Note: the PDK is modified. The flow below ran on IHP SG13G2 with a modified .lib file, in which the cells' delays, pin capacitances and power were randomly rescaled. The results are therefore not those of the original IHP SG13G2. The other PDK files (.lef, .gds, wire RC) are unchanged.

===== src/rtl/register_bank_arbiter_pkg.sv =====
// Shared definitions for the two-requester register bank arbiter.
//   state_e  : transaction FSM encoding (IDLE / ACCESS / RESPOND)
//   OWNER_A / OWNER_B : requester identifiers used for owner and last_served
`ifndef REGISTER_BANK_ARBITER_PKG_SV
`define REGISTER_BANK_ARBITER_PKG_SV

package register_bank_arbiter_pkg;

  typedef enum logic [1:0] {
    IDLE    = 2'd0,
    ACCESS  = 2'd1,
    RESPOND = 2'd2
  } state_e;

  localparam logic OWNER_A = 1'b0;
  localparam logic OWNER_B = 1'b1;

endpackage

`endif


===== src/rtl/round_robin_arbiter_2.sv =====
// Two-way round-robin pick, purely combinational.
// Ports:
//   req_a, req_b  : pending requests
//   last_served   : requester that owned the previous transaction
//   winner        : requester to serve next (valid only when any_req)
//   any_req       : at least one request pending
module round_robin_arbiter_2
  import register_bank_arbiter_pkg::*;
(
  input  logic req_a,
  input  logic req_b,
  input  logic last_served,
  output logic winner,
  output logic any_req
);

  always_comb begin
    any_req = req_a | req_b;
    if (req_a && req_b) begin
      // Tie: whoever was not served last goes next, giving strict alternation.
      winner = ~last_served;
    end else if (req_b) begin
      winner = OWNER_B;
    end else begin
      winner = OWNER_A;
    end
  end

endmodule


===== src/rtl/register_bank_arbiter.sv =====
// Register bank shared between requesters A and B. Each transaction is one
// read or write and takes three cycles: IDLE (arbitrate + latch command),
// ACCESS (grant, storage update at closing edge), RESPOND (done pulse).
// Ports:
//   clock, reset_n                       : clock, synchronous active-low reset
//   req_x, write_x, addr_x, wdata_x      : requester x command (x = a, b)
//   grant_a, grant_b                     : owner holds the bank (ACCESS cycle)
//   done_a, done_b                       : one-cycle completion pulse
//   rdata                                : read data, or the word just written
//
// state   | meaning
// --------+-------------------------------------------------------------
// IDLE    | waiting for a request; winner's command latched on the edge
// ACCESS  | owner granted; bank written / read at the closing edge
// RESPOND | done pulse to owner; rdata stable
module register_bank_arbiter
  import register_bank_arbiter_pkg::*;
#(
  parameter int WIDTH     = 4,
  parameter int DEPTH     = 4,
  parameter int ADDR_BITS = 2
) (
  input  logic                 clock,
  input  logic                 reset_n,
  input  logic                 req_a,
  input  logic                 write_a,
  input  logic [ADDR_BITS-1:0] addr_a,
  input  logic [WIDTH-1:0]     wdata_a,
  input  logic                 req_b,
  input  logic                 write_b,
  input  logic [ADDR_BITS-1:0] addr_b,
  input  logic [WIDTH-1:0]     wdata_b,
  output logic                 grant_a,
  output logic                 grant_b,
  output logic                 done_a,
  output logic                 done_b,
  output logic [WIDTH-1:0]     rdata
);

  state_e                state_q, state_d;
  logic                  owner_q, owner_d;
  logic                  last_served_q, last_served_d;
  logic                  cmd_write_q, cmd_write_d;
  logic [ADDR_BITS-1:0]  cmd_addr_q, cmd_addr_d;
  logic [WIDTH-1:0]      cmd_wdata_q, cmd_wdata_d;
  logic [WIDTH-1:0]      rdata_q, rdata_d;
  logic [WIDTH-1:0]      bank_q [DEPTH];
  logic [WIDTH-1:0]      bank_d [DEPTH];

  logic winner;
  logic any_req;

  round_robin_arbiter_2 u_arb (
    .req_a       (req_a),
    .req_b       (req_b),
    .last_served (last_served_q),
    .winner      (winner),
    .any_req     (any_req)
  );

  always_comb begin
    state_d       = state_q;
    owner_d       = owner_q;
    last_served_d = last_served_q;
    cmd_write_d   = cmd_write_q;
    cmd_addr_d    = cmd_addr_q;
    cmd_wdata_d   = cmd_wdata_q;
    rdata_d       = rdata_q;
    bank_d        = bank_q;

    case (state_q)
      IDLE: begin
        if (any_req) begin
          state_d = ACCESS;
          owner_d = winner;
          // Command is frozen here so later input changes cannot disturb it.
          if (winner == OWNER_B) begin
            cmd_write_d = write_b;
            cmd_addr_d  = addr_b;
            cmd_wdata_d = wdata_b;
          end else begin
            cmd_write_d = write_a;
            cmd_addr_d  = addr_a;
            cmd_wdata_d = wdata_a;
          end
        end
      end
      ACCESS: begin
        state_d       = RESPOND;
        last_served_d = owner_q;
        if (cmd_write_q) begin
          bank_d[cmd_addr_q] = cmd_wdata_q;
          rdata_d            = cmd_wdata_q;
        end else begin
          rdata_d = bank_q[cmd_addr_q];
        end
      end
      RESPOND: begin
        state_d = IDLE;
      end
      default: begin
        state_d = IDLE;
      end
    endcase
  end

  always_ff @(posedge clock) begin
    if (!reset_n) begin
      state_q       <= IDLE;
      owner_q       <= OWNER_A;
      // Reset to B so that A wins the first tie.
      last_served_q <= OWNER_B;
      cmd_write_q   <= 1'b0;
      cmd_addr_q    <= '0;
      cmd_wdata_q   <= '0;
      rdata_q       <= '0;
      bank_q        <= '{default: '0};
    end else begin
      state_q       <= state_d;
      owner_q       <= owner_d;
      last_served_q <= last_served_d;
      cmd_write_q   <= cmd_write_d;
      cmd_addr_q    <= cmd_addr_d;
      cmd_wdata_q   <= cmd_wdata_d;
      rdata_q       <= rdata_d;
      bank_q        <= bank_d;
    end
  end

  assign grant_a = (state_q == ACCESS)  && (owner_q == OWNER_A);
  assign grant_b = (state_q == ACCESS)  && (owner_q == OWNER_B);
  assign done_a  = (state_q == RESPOND) && (owner_q == OWNER_A);
  assign done_b  = (state_q == RESPOND) && (owner_q == OWNER_B);
  assign rdata   = rdata_q;

endmodule

===== config.mk =====
export PLATFORM = ihp-sg13g2
export DESIGN_NAME = register_bank_arbiter
export DESIGN_NICKNAME = d
export VERILOG_FILES = /design/src/rtl/register_bank_arbiter_pkg.sv /design/src/rtl/round_robin_arbiter_2.sv /design/src/rtl/register_bank_arbiter.sv
export SDC_FILE = /design/constraint.sdc
export NUM_CORES = 1
export LEC_CHECK = 0
export BUFFER_PORTS_ARGS = -buffer_cell sg13g2_buf_2
export CAP_MARGIN = 20
export CORE_AREA = 20 20 92 95
export DETAILED_ROUTE_END_ITERATION = 16
export DIE_AREA = 0 0 112 115
export GPL_ROUTABILITY_DRIVEN = 0
export LIB_FILES = /design/modified/sg13g2_stdcell_typ_1p20V_25C.lib
export PLACE_DENSITY = 0.87
export SYNTH_ARGS = -nofsm -noshare
export SYNTH_HDL_FRONTEND = slang
export SYNTH_SLANG_ARGS = --single-unit

===== constraint.sdc =====
create_clock -name clock -period 2.28 [get_ports clock]
set_input_delay 0.228 -clock clock [delete_from_list [all_inputs] [get_ports clock]]
set_output_delay 0.228 -clock clock [all_outputs]
set_load 0.02 [all_outputs]

===== ihp-sg13g2_excerpts/config.mk =====
# Some lines of ihp-sg13g2/config.mk
# The design's config.mk overrides what is set with ?=.
export DONT_USE_CELLS += \
sg13g2_lgcp_1 \
sg13g2_sighold \
sg13g2_slgcp_1 \
sg13g2_dfrbp_2
export IO_PLACER_V ?= Metal2
export IO_PLACER_H ?= Metal3
export CORE_MARGIN ?= 17.5
export PLACE_DENSITY ?= 0.65
export MIN_ROUTING_LAYER    ?= Metal2
export MAX_ROUTING_LAYER    ?= Metal5

===== ihp-sg13g2_excerpts/tech.lef =====
# Some lines of ihp-sg13g2/lef/sg13g2_tech.lef
LAYER Metal1
  TYPE ROUTING ;
  DIRECTION HORIZONTAL ;
  PITCH 0.42 ;
  WIDTH 0.16 ;
END Metal1
LAYER Metal2
  TYPE ROUTING ;
  DIRECTION VERTICAL ;
  PITCH 0.48 ;
  WIDTH 0.20 ;
END Metal2
LAYER Metal3
  TYPE ROUTING ;
  DIRECTION HORIZONTAL ;
  PITCH 0.42 ;
  WIDTH 0.20 ;
END Metal3
LAYER Metal4
  TYPE ROUTING ;
  DIRECTION VERTICAL ;
  PITCH 0.48 ;
  WIDTH 0.20 ;
END Metal4
LAYER Metal5
  TYPE ROUTING ;
  DIRECTION HORIZONTAL ;
  PITCH 0.42 ;
  WIDTH 0.20 ;
END Metal5
# Some lines of ihp-sg13g2/lef/sg13g2_stdcell.lef
SITE CoreSite
  CLASS CORE ;
  SIZE 0.48 BY 3.78 ;
END CoreSite

===== ihp-sg13g2_excerpts/setRC.tcl =====
# Some lines of ihp-sg13g2/setRC.tcl
# Resistance in kohm and capacitance in pF, per um of wire. Final timing uses extracted values instead.
set_layer_rc -layer Metal2 -resistance 2.53519E-03 -capacitance 1.69121E-04
set_layer_rc -layer Metal3 -resistance 1.54329E-03 -capacitance 1.82832E-04
set_layer_rc -layer Metal4 -resistance 6.31424E-04 -capacitance 1.66454E-04
set_layer_rc -layer Metal5 -resistance 6.84051E-04 -capacitance 8.57431E-05
set_wire_rc -signal -resistance 2.07259E-03 -capacitance 1.73072E-04
set_wire_rc -clock -resistance 2.48603E-03 -capacitance 1.44812E-04

===== ihp-sg13g2_excerpts/modified/cells.lib =====
/* modified .lib: these are not the original PDK's values */
/* Excerpt of the modified library that the flow read. It holds, for a selection of cell families,
   the type with the most total area after synthesis of run 1. Some cells of the worst setup path
   after synthesis of run 1 are included. Some of that path's arcs have their delay table, with only
   the index points near the path's slews and loads. Where several tables fit an arc's edges, the
   slowest sets its delay; tables that set no delay on this path are left out. Further tables are
   examples, with their first few index points only. Other cells, attributes and tables are omitted.
   */
/* /design/modified/sg13g2_stdcell_typ_1p20V_25C.lib (modified) */
library (sg13g2_stdcell_typ_1p20V_25C) {
  delay_model : table_lookup;
  capacitive_load_unit (1,pf);
  leakage_power_unit : "1pW";
  time_unit : "1ns";
  voltage_unit : "1V";
  input_threshold_pct_fall : 50;
  input_threshold_pct_rise : 50;
  nom_voltage : 1.2;
  output_threshold_pct_fall : 50;
  output_threshold_pct_rise : 50;
  slew_lower_threshold_pct_fall : 20;
  slew_lower_threshold_pct_rise : 20;
  slew_upper_threshold_pct_fall : 80;
  slew_upper_threshold_pct_rise : 80;
  power_lut_template (POWER_7x7ds1) {
    variable_1 : input_transition_time;
    variable_2 : total_output_net_capacitance;
  }
  lu_table_template (TIMING_DELAY_7x7ds1) {
    variable_1 : input_net_transition;
    variable_2 : total_output_net_capacitance;
  }
  power_lut_template (passive_POWER_7x1ds1) {
    variable_1 : input_transition_time;
  }
  cell (sg13g2_a21oi_1) {
    area : 9.072;
    cell_leakage_power : 152.254;
    pin (Y) {
      direction : "output";
      function : "!((A1*A2)+B1)";
      max_capacitance : 0.3;
      timing () {
        related_pin : "A1";
        timing_sense : negative_unate;
        timing_type : combinational;
        cell_rise (TIMING_DELAY_7x7ds1) {
          index_1 ("0.0186, 0.0966, 0.174");
          index_2 ("0.001, 0.0234, 0.039");
          values ( \
            "0.0450338, 0.171555, 0.257987", \
            "0.0697419, 0.202716, 0.289554", \
            "0.0832671, 0.228914, 0.316858" \
          );
        }
      }
    }
    pin (A1) {
      direction : "input";
      capacitance : 0.00358656;
    }
    pin (A2) {
      direction : "input";
      capacitance : 0.00362889;
    }
    pin (B1) {
      direction : "input";
      capacitance : 0.00342517;
    }
  }
  cell (sg13g2_and2_1) {
    area : 9.072;
    cell_leakage_power : 161.004;
    pin (X) {
      direction : "output";
      function : "(A*B)";
      max_capacitance : 0.3;
      timing () {
        related_pin : "B";
        timing_sense : positive_unate;
        timing_type : combinational;
        cell_fall (TIMING_DELAY_7x7ds1) {
          index_1 ("0.0186, 0.0966");
          index_2 ("0.001, 0.0234");
          values ( \
            "0.0577581, 0.110887", \
            "0.0915239, 0.145716" \
          );
        }
      }
      internal_power () {
        related_pin : "B";
        rise_power (POWER_7x7ds1) {
          index_1 ("0.0186, 0.0966, 0.174");
          index_2 ("0.001, 0.0234, 0.039");
          values ( \
            "0.00699273, 0.00735288, 0.00735499", \
            "0.00677211, 0.00709452, 0.00718072", \
            "0.00673192, 0.00700067, 0.00703178" \
          );
        }
      }
    }
    pin (A) {
      direction : "input";
      capacitance : 0.00226288;
    }
    pin (B) {
      direction : "input";
      capacitance : 0.00225715;
    }
  }
  cell (sg13g2_buf_8) {
    area : 23.5872;
    cell_leakage_power : 630.348;
    pin (X) {
      direction : "output";
      function : "A";
      max_capacitance : 2.4;
      timing () {
        related_pin : "A";
        timing_sense : positive_unate;
        timing_type : combinational;
        cell_rise (TIMING_DELAY_7x7ds1) {
          index_1 ("0.0186, 0.0966");
          index_2 ("0.001, 0.1872");
          values ( \
            "0.084923, 0.195641", \
            "0.142391, 0.254896" \
          );
        }
      }
    }
    pin (A) {
      direction : "input";
      capacitance : 0.00899407;
    }
  }
  cell (sg13g2_dfrbpq_1) {
    area : 48.9888;
    cell_leakage_power : 449.254;
    pin (Q) {
      direction : "output";
      function : "IQ";
      max_capacitance : 0.3;
      timing () {
        related_pin : "CLK";
        timing_sense : non_unate;
        timing_type : rising_edge;
        cell_rise (TIMING_DELAY_7x7ds1) {
          index_1 ("0.0186, 0.0966");
          index_2 ("0.0234, 0.039");
          values ( \
            "0.398801, 0.47677", \
            "0.467464, 0.545641" \
          );
        }
      }
    }
    pin (CLK) {
      direction : "input";
      capacitance : 0.00240962;
      internal_power () {
        rise_power (passive_POWER_7x1ds1) {
          index_1 ("0.0186, 0.0966, 0.174");
          values ( \
            "0.0125934, 0.012153, 0.0121831" \
          );
        }
      }
    }
    pin (D) {
      direction : "input";
      capacitance : 0.00123507;
    }
    pin (RESET_B) {
      direction : "input";
      capacitance : 0.00442539;
    }
    ff (IQ,IQN) {
      clear : "RESET_B'";
      clocked_on : "CLK";
      next_state : "D";
    }
  }
  cell (sg13g2_inv_1) {
    area : 5.4432;
    cell_leakage_power : 66.7834;
    pin (Y) {
      direction : "output";
      function : "!(A)";
      max_capacitance : 0.3;
      timing () {
        related_pin : "A";
        timing_sense : negative_unate;
        timing_type : combinational;
        cell_rise (TIMING_DELAY_7x7ds1) {
          index_1 ("0.0186, 0.0966, 0.174");
          index_2 ("0.001, 0.0234, 0.039");
          values ( \
            "0.0195365, 0.0806521, 0.12173", \
            "0.0378417, 0.12101, 0.163725", \
            "0.0469863, 0.152978, 0.200675" \
          );
        }
      }
    }
    pin (A) {
      direction : "input";
      capacitance : 0.00329757;
    }
  }
  cell (sg13g2_mux2_1) {
    area : 18.144;
    cell_leakage_power : 367.045;
    pin (X) {
      direction : "output";
      function : "(!S*A0)+(S*A1)";
      max_capacitance : 0.3;
      timing () {
        related_pin : "S";
        timing_sense : negative_unate;
        timing_type : combinational;
        when : "(A0 * !A1)";
        cell_fall (TIMING_DELAY_7x7ds1) {
          index_1 ("0.0186, 0.0966, 0.174");
          index_2 ("0.001, 0.0234");
          values ( \
            "0.238404, 0.352056", \
            "0.295826, 0.409355", \
            "0.332418, 0.445743" \
          );
        }
      }
      internal_power () {
        related_pin : "S";
        rise_power (POWER_7x7ds1) {
          index_1 ("0.0186, 0.0966, 0.174");
          index_2 ("0.001, 0.0234, 0.039");
          values ( \
            "0.00889523, 0.00926822, 0.00929517", \
            "0.00880572, 0.0091598, 0.00921703", \
            "0.00877515, 0.00905984, 0.0091202" \
          );
        }
      }
    }
    pin (A0) {
      direction : "input";
      capacitance : 0.00239127;
    }
    pin (A1) {
      direction : "input";
      capacitance : 0.00248076;
    }
    pin (S) {
      direction : "input";
      capacitance : 0.00434327;
    }
  }
  cell (sg13g2_nand2b_1) {
    area : 9.072;
    cell_leakage_power : 144.052;
    pin (Y) {
      direction : "output";
      function : "!(!A_N*B)";
      max_capacitance : 0.3;
    }
    pin (A_N) {
      direction : "input";
      capacitance : 0.00210765;
    }
    pin (B) {
      direction : "input";
      capacitance : 0.00284385;
    }
  }
  cell (sg13g2_nand3b_1) {
    area : 12.7008;
    pin (Y) {
      direction : "output";
      function : "!(!A_N*B*C)";
      max_capacitance : 0.3;
      timing () {
        related_pin : "B";
        timing_sense : negative_unate;
        timing_type : combinational;
        cell_fall (TIMING_DELAY_7x7ds1) {
          index_1 ("0.174, 0.3294");
          index_2 ("0.001, 0.0234");
          values ( \
            "0.130361, 0.341863", \
            "0.161312, 0.413258" \
          );
        }
      }
    }
    pin (A_N) {
      direction : "input";
      capacitance : 0.00208921;
    }
    pin (B) {
      direction : "input";
      capacitance : 0.0027947;
    }
    pin (C) {
      direction : "input";
      capacitance : 0.00281045;
    }
  }
  cell (sg13g2_nor2_2) {
    area : 10.8864;
    pin (Y) {
      direction : "output";
      function : "!(A+B)";
      max_capacitance : 0.3;
      timing () {
        related_pin : "B";
        timing_sense : negative_unate;
        timing_type : combinational;
        cell_rise (TIMING_DELAY_7x7ds1) {
          index_1 ("0.0966, 0.174");
          index_2 ("0.001, 0.0234");
          values ( \
            "0.061386, 0.158558", \
            "0.0739537, 0.192319" \
          );
        }
      }
    }
    pin (A) {
      direction : "input";
      capacitance : 0.00516495;
    }
    pin (B) {
      direction : "input";
      capacitance : 0.00498784;
    }
  }
  cell (sg13g2_nor2b_1) {
    area : 9.072;
    cell_leakage_power : 112.022;
    pin (Y) {
      direction : "output";
      function : "!(A+!B_N)";
      max_capacitance : 0.3;
    }
    pin (A) {
      direction : "input";
      capacitance : 0.0026019;
    }
    pin (B_N) {
      direction : "input";
      capacitance : 0.00201668;
    }
  }
  cell (sg13g2_o21ai_1) {
    area : 9.072;
    cell_leakage_power : 192.493;
    pin (Y) {
      direction : "output";
      function : "!((A1+A2)*B1)";
      max_capacitance : 0.3;
      timing () {
        related_pin : "A1";
        timing_sense : negative_unate;
        timing_type : combinational;
        cell_rise (TIMING_DELAY_7x7ds1) {
          index_1 ("0.0186, 0.0966");
          index_2 ("0.001, 0.0234, 0.039");
          values ( \
            "0.115636, 0.386875, 0.572602", \
            "0.164953, 0.442935, 0.629153" \
          );
        }
      }
    }
    pin (A1) {
      direction : "input";
      capacitance : 0.00384357;
    }
    pin (A2) {
      direction : "input";
      capacitance : 0.00380828;
    }
    pin (B1) {
      direction : "input";
      capacitance : 0.00365898;
    }
  }
  cell (sg13g2_tiehi) {
    area : 7.2576;
    cell_leakage_power : 45.2916;
    pin (L_HI) {
      direction : "output";
      function : "1";
    }
  }
}

The following results are with the modified .lib, not the original.
# Word-level counts from Yosys, hierarchy flattened
# Cells that the tools add are included.
[word_totals] register_bits=31 latch_bits=0 ram_bits=0 rom_bits=0 inputBits=18 out_inout_bits=8 word_cells=43 mem_count=0
[op_classes] add_sub_neg=0 n_mul=0 n_div=0 magnitude_cmp=2 n_eq_ne=3 shifts=0 muxes=14 bitwise=4 reduce_logical=9
[op_table] operator="$mux W4" n=5
[op_table] operator="$bwmux W16" n=1
[op_table] operator="$bmux W4 S2" n=1
[op_table] operator="$demux W4 S2" n=1
[op_table] operator="$logic_and A1 B1 Y1" n=6
[op_table] operator="$mux W2" n=2
[op_table] operator="$pmux W2 S2" n=1
[op_table] operator="$reduce_and A2 Y1" n=2
[op_table] operator="$ge A3 B3 Y1 const B" n=1
[op_table] operator="$lt A3 B1 Y1 const B" n=1
[op_table] operator="$mux W1" n=3
[op_table] operator="$not A2 Y3" n=1
[op_table] operator="$eq A2 B1 Y1 const B" n=1
[op_table] operator="$eq A2 B2 Y1 const B" n=1
[op_table] operator="$logic_not A2 Y1" n=1
[op_table] operator="$ne A2 B2 Y1 const B" n=1
[op_table] operator="$not A1 Y1" n=2
[op_table] operator="$or A1 B1 Y1" n=1

# Depth between registers and ports, before layout
# Gate-level depths: netlist of run 1.
[depth] depth_word=6 depth_mapped=6 depth_no_buf=4

# Cells and area by module
# From an unflattened synthesis of run 1, not the netlist that was laid out.
[hier_totals] hier_cells=157 area_unflattened_um2=2951.9
[by_module_without_submodules] mod="register_bank_arbiter" instances=1 cells_each=154 area_per_inst_um2=2928.3 seq_area_each_um2=1518.7
[by_module_without_submodules] mod="round_robin_arbiter_2" instances=1 cells_each=3 area_per_inst_um2=23.6 seq_area_each_um2=0.0

# Worst setup path after synthesis of run 1
# OpenSTA, ideal clock, no wires.
[synth_path] path_type="reg2reg" startpoint="register cmd_write_q" endpoint="register bank_q[0] (netlist name)" setup_ps=211 arrival_time_ps=1196 t_required_ps=2069 path_slack_ps=873 path_stages_with_launch=5 n_path_buf=0 synth_period_minus_slack_ps=1407 cell_sequence="dfrbpq_1 nand3b_1 nor2_2 mux2_1 and2_1"
[synth_between] elab_chain_len=1
[synth_lines] item="start: declaration" line_no="register_bank_arbiter.sv:43" source="logic cmd_write_q, cmd_write_d;"
[synth_lines] item="start signal: assignment" line_no="register_bank_arbiter.sv:122" source="cmd_write_q <= cmd_write_d;"
[synth_lines] item="$reduce_and A2 Y1 (no source line)"
[synth_lines] item="end signal: assignment" line_no="register_bank_arbiter.sv:126" source="bank_q <= bank_d;"
[synth_lines] item="end: declaration" line_no="register_bank_arbiter.sv:47" source="logic [WIDTH-1:0] bank_q [DEPTH];"
# Every way passes these cells.
# A chain may end at the register's enable or synchronous reset.

# Worst setup path after layout of run 1
[layout_path] startpoint="register cmd_addr_q[1]" endpoint="register bank_q[15] (netlist name)"
[layout_between] elab_chain_len=6 word_cells_on_any_way=7 cone_classes="order compare (2); mux (3); bitwise (1); reduce/logical (1)"
[layout_lines] item="start: declaration" line_no="register_bank_arbiter.sv:44" source="logic [ADDR_BITS-1:0] cmd_addr_q, cmd_addr_d;"
[layout_lines] item="start signal: assignment" line_no="register_bank_arbiter.sv:123" source="cmd_addr_q <= cmd_addr_d;"
[layout_lines] item="$not A2 Y3 (implied by the code) (*)" line_no="register_bank_arbiter.sv:92" source="bank_d[cmd_addr_q] = cmd_wdata_q;"
[layout_lines] item="$ge A3 B3 Y1 (implied by the code) or $lt A3 B1 Y1 (tied branches)" line_no="register_bank_arbiter.sv:92"
[layout_lines] item="$logic_and A1 B1 Y1 (implied by the code)" line_no="register_bank_arbiter.sv:92"
[layout_lines] item="$mux W4 (implied by the code)" line_no="register_bank_arbiter.sv:92"
[layout_lines] item="$demux W4 S2 (*)" line_no="register_bank_arbiter.sv:92"
[layout_lines] item="$bwmux W16 (*)" line_no="register_bank_arbiter.sv:92"
# Every way passes the cells marked *; elsewhere a longest branch is shown, timed or not.

# Cells and area after synthesis of run 1, for the excerpt's cell types
[synth_cell_usage] cell="dfrbpq_1" n=31 area_um2=1518.7
[synth_cell_usage] cell="mux2_1" n=27 area_um2=489.9
[synth_cell_usage] cell="and2_1" n=20 area_um2=181.4
[synth_cell_usage] cell="o21ai_1" n=13 area_um2=117.9
[synth_cell_usage] cell="a21oi_1" n=11 area_um2=99.8
[synth_cell_usage] cell="inv_1" n=15 area_um2=81.6
[synth_cell_usage] cell="nor2b_1" n=7 area_um2=63.5
[synth_cell_usage] cell="nand2b_1" n=6 area_um2=54.4
[synth_cell_usage] cell="buf_8" n=2 area_um2=47.2
[synth_cell_usage] cell="nor2_2" n=3 area_um2=32.7
[synth_cell_usage] cell="nand3b_1" n=2 area_um2=25.4
[synth_cell_usage] cell="tiehi" n=1 area_um2=7.3
[synth_cell_usage] cell="types not in the excerpt (11)" n=28 area_um2=284.7
[synth_cell_usage] cell="all cells" n=166 area_um2=3004.5

# Cell delays on the worst setup path before layout of run 1
# OpenSTA, ideal clock, no wires.
[synth_path_start] path_type="reg2reg" launch_clock_arrival_ns=0.0000
[synth_path_arcs] cell="dfrbpq_1" arc="CLK -> Q" edge_in_out="rise -> rise" input_slew_ns=0.0000 output_load_pF=0.0291 cell_delay_ns=0.4110 out_arrival_ns=0.4110
[synth_path_arcs] cell="nand3b_1" arc="B -> Y" edge_in_out="rise -> fall" input_slew_ns=0.2268 output_load_pF=0.0097 cell_delay_ns=0.2285 out_arrival_ns=0.6395
[synth_path_arcs] cell="nor2_2" arc="B -> Y" edge_in_out="fall -> rise" input_slew_ns=0.1707 output_load_pF=0.0175 cell_delay_ns=0.1601 out_arrival_ns=0.7996
[synth_path_arcs] cell="mux2_1" arc="S -> X" edge_in_out="rise -> fall" input_slew_ns=0.1348 output_load_pF=0.0022 cell_delay_ns=0.3200 out_arrival_ns=1.1196
[synth_path_arcs] cell="and2_1" arc="B -> X" edge_in_out="fall -> fall" input_slew_ns=0.0608 output_load_pF=0.0012 cell_delay_ns=0.0766 out_arrival_ns=1.1963
[synth_capture] arrival_time_ns=1.1963 t_required_ns=2.0693 path_slack_ns=0.8730

The following results are with the modified .lib, not the original.
==> results of run 1 <==
-- final timing paths --
path                               startpoint         end  cells after the start
worst max-delay path            cmd_addr_q[1]  bank_q[15]                      4
worst min-delay path                  reset_n  state_q[1]                      2
worst max register to register  cmd_addr_q[1]  bank_q[15]                      4
worst min register to register       rdata[1]    rdata[1]                      2
-- layout make-up --
class / count / area (sq um)
fillers: 265 / 1560
tie cells: 31 / 225
clock buffers: 10 / 138
repair buffers: 35 / 299
multi-input cells: 113 / 1310
inverters: 15 / 81.6
flip-flops and latches: 31 / 1520
-- synth_stat cells, types with 3 or more instances --
cell / n
nor2_1: 3
a22oi_1: 3
inv_1: 15
nand2_1: 6
nand2b_1: 6
nand3_1: 4
o21ai_1: 13
dfrbpq_1: 31
nor2b_1: 7
mux2_1: 27
a21oi_1: 11
nor2_2: 3
and2_1: 20
buf_1: 3
-- state kept, by name, indices dropped and copies added (netlist names) --
signal and count:
cmd_write_q 1, bank_q 16, last_served_q 1, cmd_addr_q 2
cmd_wdata_q 4, state_q 2, rdata 4, owner_q 1
-- cells by family (layout without fill, tap and decap cells) --
group                  after synthesis  after routing
buffers and inverters               21             60
AO/OA/AOI/OAI                       30             30
multiplexers                        27             27
other                                1             31
AND/OR/NAND/NOR                     56             56
flip-flops                          31             31
-- report_power, final --
part	switching, W	internal, W
registers	0.0000193	0.000869
logic	0.0000633	0.0000450
clock network	0.000117	0.000108
-- stage by stage --
step | hold WS (ns) | utilization (%) | instances
after detailed placement | 0.513 | 66.9 | 225
after floorplan | 0.361 | - | 196
after global placement | 0.514 | 66.9 | 225
after CTS | 0.142 | 69.6 | 235
after global routing | 0.136 | 69.6 | 235
final | 0.157 | 69.6 | 235
-- per-layer routing --
metal | up-vias | global-route usage [%] | routed length, um
Metal5 | - | 0 | 0
Metal1 | 686 | - | -
Metal2 | 535 | 15.4 | 2570
Metal4 | 0 | 0 | 129
Metal3 | 18 | 9.10 | 2140
==> out/results.ini, run 1 <==
[routing]
drc = 0
ant_nets = 0
drt_iter0_drc = 77
viasPerCell = 5.27
wl_per_cell_um = 20.6
vias = 1239
first_pass_iters = 4
drt_wl_total_um = 4840

[synth]
yosys.area_share.simple_pct = 17.8
seq_area_frac_synth_pct = 50.5
ys_types = 23
synthTopCellsByArea = dfrbpq_1 51%, mux2_1 16%, and2_1 6.0%, o21ai_1 3.9%, a21oi_1 3.3%
synth-seq-cells = 31
synth_xor_area_share_pct = 0
netlist_instances = 166
synth_compound_area_share_pct = 9.66
yosys.area.top_type = dfrbpq_1
syn_area_sq_um = 3000
synthFlopType = dfrbpq_1
synth_mux_area_share_pct = 16.3
postSynthAreaPerCell_sq_um = 18.1
synth_comb_area_leader = simple AND/OR/NAND/NOR gates
synth_top_area_share_pct = 50.5
yosys_warnings = 1

[global_routing]
groute.usage.overall_pct = 5.90
grt_pass1_vias = 1313
grt_overflow = 0
antenna_found_initial = 0
grt_max_degree = 9
grt_pass1_wl_um = 7930

[cts]
clkTransAtPathRegs_ns = 0.06
hold_buffers = 0
cts_tree = done
clock-root-buffer = buf_4
clkSinkCount = 31
cts.repair.resized = 0
clk_latency_ns = 0.36
cts_max_path_buffers = 2
htree_levels = 3
numCtsBuffers = 9
cts_setup_buffers = 0

[sta]
skew_ns = 0.00995
final_max_slew_viol_count = 0
setup_ws_ns = 0.662
relSlewSlack_pct = 89.0
hold_viol_final = 0
setup_viol = 0
rsz0062_at_grt = false
fmax_mhz = 618
tightestPinTransition_ns = 0.276
period_needed_ns = 1.62
drv_fanout = 0
period_share_pct = 71.0
tns_ns = 0

[placed_design]
pre_cts_ws_ns = 0.741
place_area_sq_um = 3440
io_buffers = 25
dpl.hpwl_um = 3760

[hold_path]
hold_path_class = in2reg

[setup_path]
path_class = reg2reg
crit_required_ns = 2.44
critPathLaunchType = flop
crit_path_max_incr_delay_ns = 0.42
critPathMaxFanout = 7
critPathBufInv = 1
crit_path_top_delay_cell = dfrbpq_1
critPathTopFamily = flip-flops
cp-end-kind = flop
worst_ep_arrival_time_ns = 1.78
reg2reg_setup_slack_ns = 0.66
crit_path_cell_trace = buf_1 > nor3_2 > mux2_1 > and2_1

[pwr]
power_w = 0.00122
ir_worst_vdd_v = 0.00157
p_leak_nw = 99.0
power.density_nw_per_um2 = 342

[floorplanning]
taps = 0
fp.dieH_um = 115
io_pins = 26
num_rows = 19
die_x_um = 112
dieArea_sq_um = 12900
core_sq_um = 5140
start_util_pct = 58.5

[run_status]
outcome = complete, no violations

[finish]
layout_common_cells = 31 x dfrbpq_1, 31 x tiehi, 27 x mux2_1, 25 x buf_2, 20 x and2_1
diodes = 0
nets = 254
syn_to_final_growth_pct = 19.0
drive_above_1_share_pct = 18.3
stdcell_area_sq_um = 3580

[flow_run]
timing.max_cap.violations = 0

Note: power is estimated with default switching activity, not from simulation.
==> run 2, diff against run 1 <==
ABC_AREA = 1   (was default)
CORE_AREA = 20 20 95 98   (was 20 20 92 95)
DIE_AREA = 0 0 115 118   (was 0 0 112 115)
PLACE_DENSITY = 0.83   (was 0.87)
clock period = 1.6 ns   (was 2.28 ns; I/O delays follow)
The following results are with the modified .lib, not the original.
==> run 2 against run 1 <==
- first-iteration DRC count is 64% higher
- via count is 16% higher
- clock power up 38%
- combinational power increased by 31%
- count of clock-buffer cells in the layout is the same
- final cell count grew 13%
- worst hold slack worse by 0.11 ns
- area after synthesis up 3.1%
==> out/results.ini, run 2 <==
[finish]
largest_register_ffs = 16  ; unchanged
nets = 285  ; +12%
syn_to_final_growth_pct = 17.6
fill_cells = 270  ; +1.9%
layout_common_cells = 31 x tiehi, 29 x dfrbpq_1, 27 x nor2_1, 26 x buf_2, 24 x a21oi_1
final_common_cell = tiehi
diodes = 0  ; unchanged
drive_above_1_share_pct = 28.2  ; +9.9 points
final_util_pct = 68.2  ; -1.4 points
top_register = bank_q

[sta]
tightestPinTransition_ns = 0.301  ; +0.0242 ns
skew_ns = 0.00605  ; -0.00390 ns
fmax_mhz = 687
rsz0062_at_grt = false
setup_ws_ns = 0.145  ; -0.517 ns
holdWs_ns = 0.0465  ; -0.111 ns
period_share_pct = 90.9
tns_ns = 0  ; unchanged
hold_viol_final = 0  ; unchanged
setup_viol = 0  ; unchanged
final_max_slew_viol_count = 0  ; unchanged
period_needed_ns = 1.45
relSlewSlack_pct = 88.0  ; -0.97 points
drv_fanout = 0  ; unchanged

[routing]
first_pass_iters = 4  ; unchanged
metal2Wirelength_um = 2810  ; +9.2%
vias = 1434  ; +16%
drt_wl_total_um = 5300  ; +9.5%
wl_per_cell_um = 19.9  ; -3.3%
wl_metal4_um = 160  ; +24%
metal3_length_um = 2330  ; +8.9%
drt_iter0_drc = 126  ; +64%
drc = 0  ; unchanged
viasPerCell = 5.39  ; +2.3%
ant_nets = 0  ; unchanged

[floorplanning]
fp.dieH_um = 118  ; +2.6%
core_sq_um = 5340  ; +4.0%
die_x_um = 115  ; +2.7%
io_pins = 26  ; unchanged
dieArea_sq_um = 13600  ; +5.4%
start_util_pct = 58.0  ; -0.50 points
taps = 0  ; unchanged
num_rows = 19  ; unchanged

[cts]
numCtsBuffers = 9  ; unchanged
cts_setup_buffers = 0  ; unchanged
clkSinkCount = 31  ; unchanged
cts.repair.resized = 0  ; unchanged
clock-root-buffer = buf_4
cts_max_path_buffers = 2  ; unchanged
clk_latency_ns = 0.36  ; about the same
clkTransAtPathRegs_ns = 0.06  ; about the same
cts_tree = done
htree_levels = 3  ; unchanged
hold_buffers = 0  ; unchanged

[setup_path]
worst_ep_arrival_time_ns = 1.29  ; -0.49 ns
cp-end-kind = output port
crit_required_ns = 1.44  ; -1.00 ns
critPathTopFamily = flip-flops
critPathMaxFanout = 7  ; unchanged
critPathLaunchType = flop
crit_path_max_incr_delay_ns = 0.38  ; -0.04 ns
crit_path_top_delay_cell = dfrbpq_2
crit_path_cell_trace = inv_4 > and2_2 > inv_2 > nor2_1 > buf_2
critPathBufInv = 3  ; +2
path_class = reg2out

[synth]
synth-seq-cells = 31  ; unchanged
synthTopCellsByArea = dfrbpq_1 49%, a21oi_1 7.0%, nor2_1 6.3%, nor3_2 6.3%, nor2b_1 6.1%
seq_area_frac_synth_pct = 49.0  ; -1.5 points
ys_types = 23  ; unchanged
syn_area_sq_um = 3100  ; +3.1%
yosys_warnings = 1  ; unchanged
synth_common_cells = 31 x dfrbpq_1, 27 x nor2_1, 24 x a21oi_1
yosys.area.top_type = dfrbpq_1
netlist_instances = 199  ; +20%
synth_most_common_cell = dfrbpq_1
synth_top_area_share_pct = 49.0  ; -1.5 points
postSynthAreaPerCell_sq_um = 15.6  ; -14%
synthFlopType = dfrbpq_1

[pwr]
power_w = 0.00172  ; +41%
p_leak_nw = 102  ; +2.8%
ir_worst_vdd_v = 0.00354  ; +130%
power.density_nw_per_um2 = 473  ; +38%

[placed_design]
io_buffers = 25  ; unchanged
pre_cts_ws_ns = 0.270  ; -0.471 ns
dpl.hpwl_um = 4220  ; +12%

[flow_run]
timing.max_cap.violations = 0  ; unchanged

[run_status]
outcome = complete, no violations

[global_routing]
grt_max_degree = 9  ; unchanged
antenna_found_initial = 0  ; unchanged
grt_pass1_wl_um = 8510  ; +7.3%
grt_pass1_vias = 1417  ; +7.9%
groute.usage.overall_pct = 5.97  ; +0.068 points
grt_overflow = 0  ; unchanged

[hold_path]
hold_path_class = in2reg

run 2: changes by cell type in the layout (fill, tap and decap cells not counted), sizes merged, moves of 12 or more:
| cell | before | now |
|---|---|---|
| a21oi | 12 | 24 |
| nor2b | 8 | 22 |
| nor2 | 6 | 43 |
| nor3 | 2 | 16 |
| and2 | 20 | 1 |
| o21ai | 13 | 1 |
| mux2 | 27 | 0 |
run 2: where the power goes:
part	internal (W)	switching [W]	total [W]
clock network	0.000154	0.000158	0.000311
registers	0.00124	0.0000295	0.00127
logic	0.0000455	0.0000964	0.000142
run 2: final timing paths:
check                              startpoint          to  slack [ns]  cells after the start
worst max-delay path               state_q[1]     grant_b        0.15                      5
worst min-delay path                  reset_n    rdata[2]        0.05                      2
worst max register to register  cmd_addr_q[1]  bank_q[12]        0.22                      4
worst min register to register     bank_q[15]  bank_q[15]        0.53                      2
run 2: final cells by class:
type | count | area (sq um) | area share, %
repair buffers | 34 | 294 | 8.07
flip-flops and latches | 31 | 1520 | 41.8
tie cells | 31 | 225 | 6.18
multi-input cells | 135 | 1310 | 36.1
clock buffers | 10 | 138 | 3.78
inverters | 25 | 151 | 4.13
run 2: cell families after synthesis:
kind of cell	synth area share (%)
AND/OR/NAND/NOR	31.4
buffers and inverters	8.37
AO/OA/AOI/OAI	10.9
flip-flops	49.0
other	0.234
run 2: per-layer routing:
layer / global-route usage, % / share of wire (%) / up-vias
Metal5: 0 / 0 / -
Metal4: 0 / 3.0 / 0
Metal3: 9.72 / 44 / 42
Metal2: 14.6 / 53 / 620
Metal1: - / - / 772
run 2: per-stage QoR:
| stage | cells | area, sq um |
|---|---|---|
| floorplan | 229 | 3320 |
| global placement | 256 | 3500 |
| detailed placement | 256 | 3500 |
| global route | 266 | 3640 |
| CTS | 266 | 3640 |
| finish | 266 | 3640 |
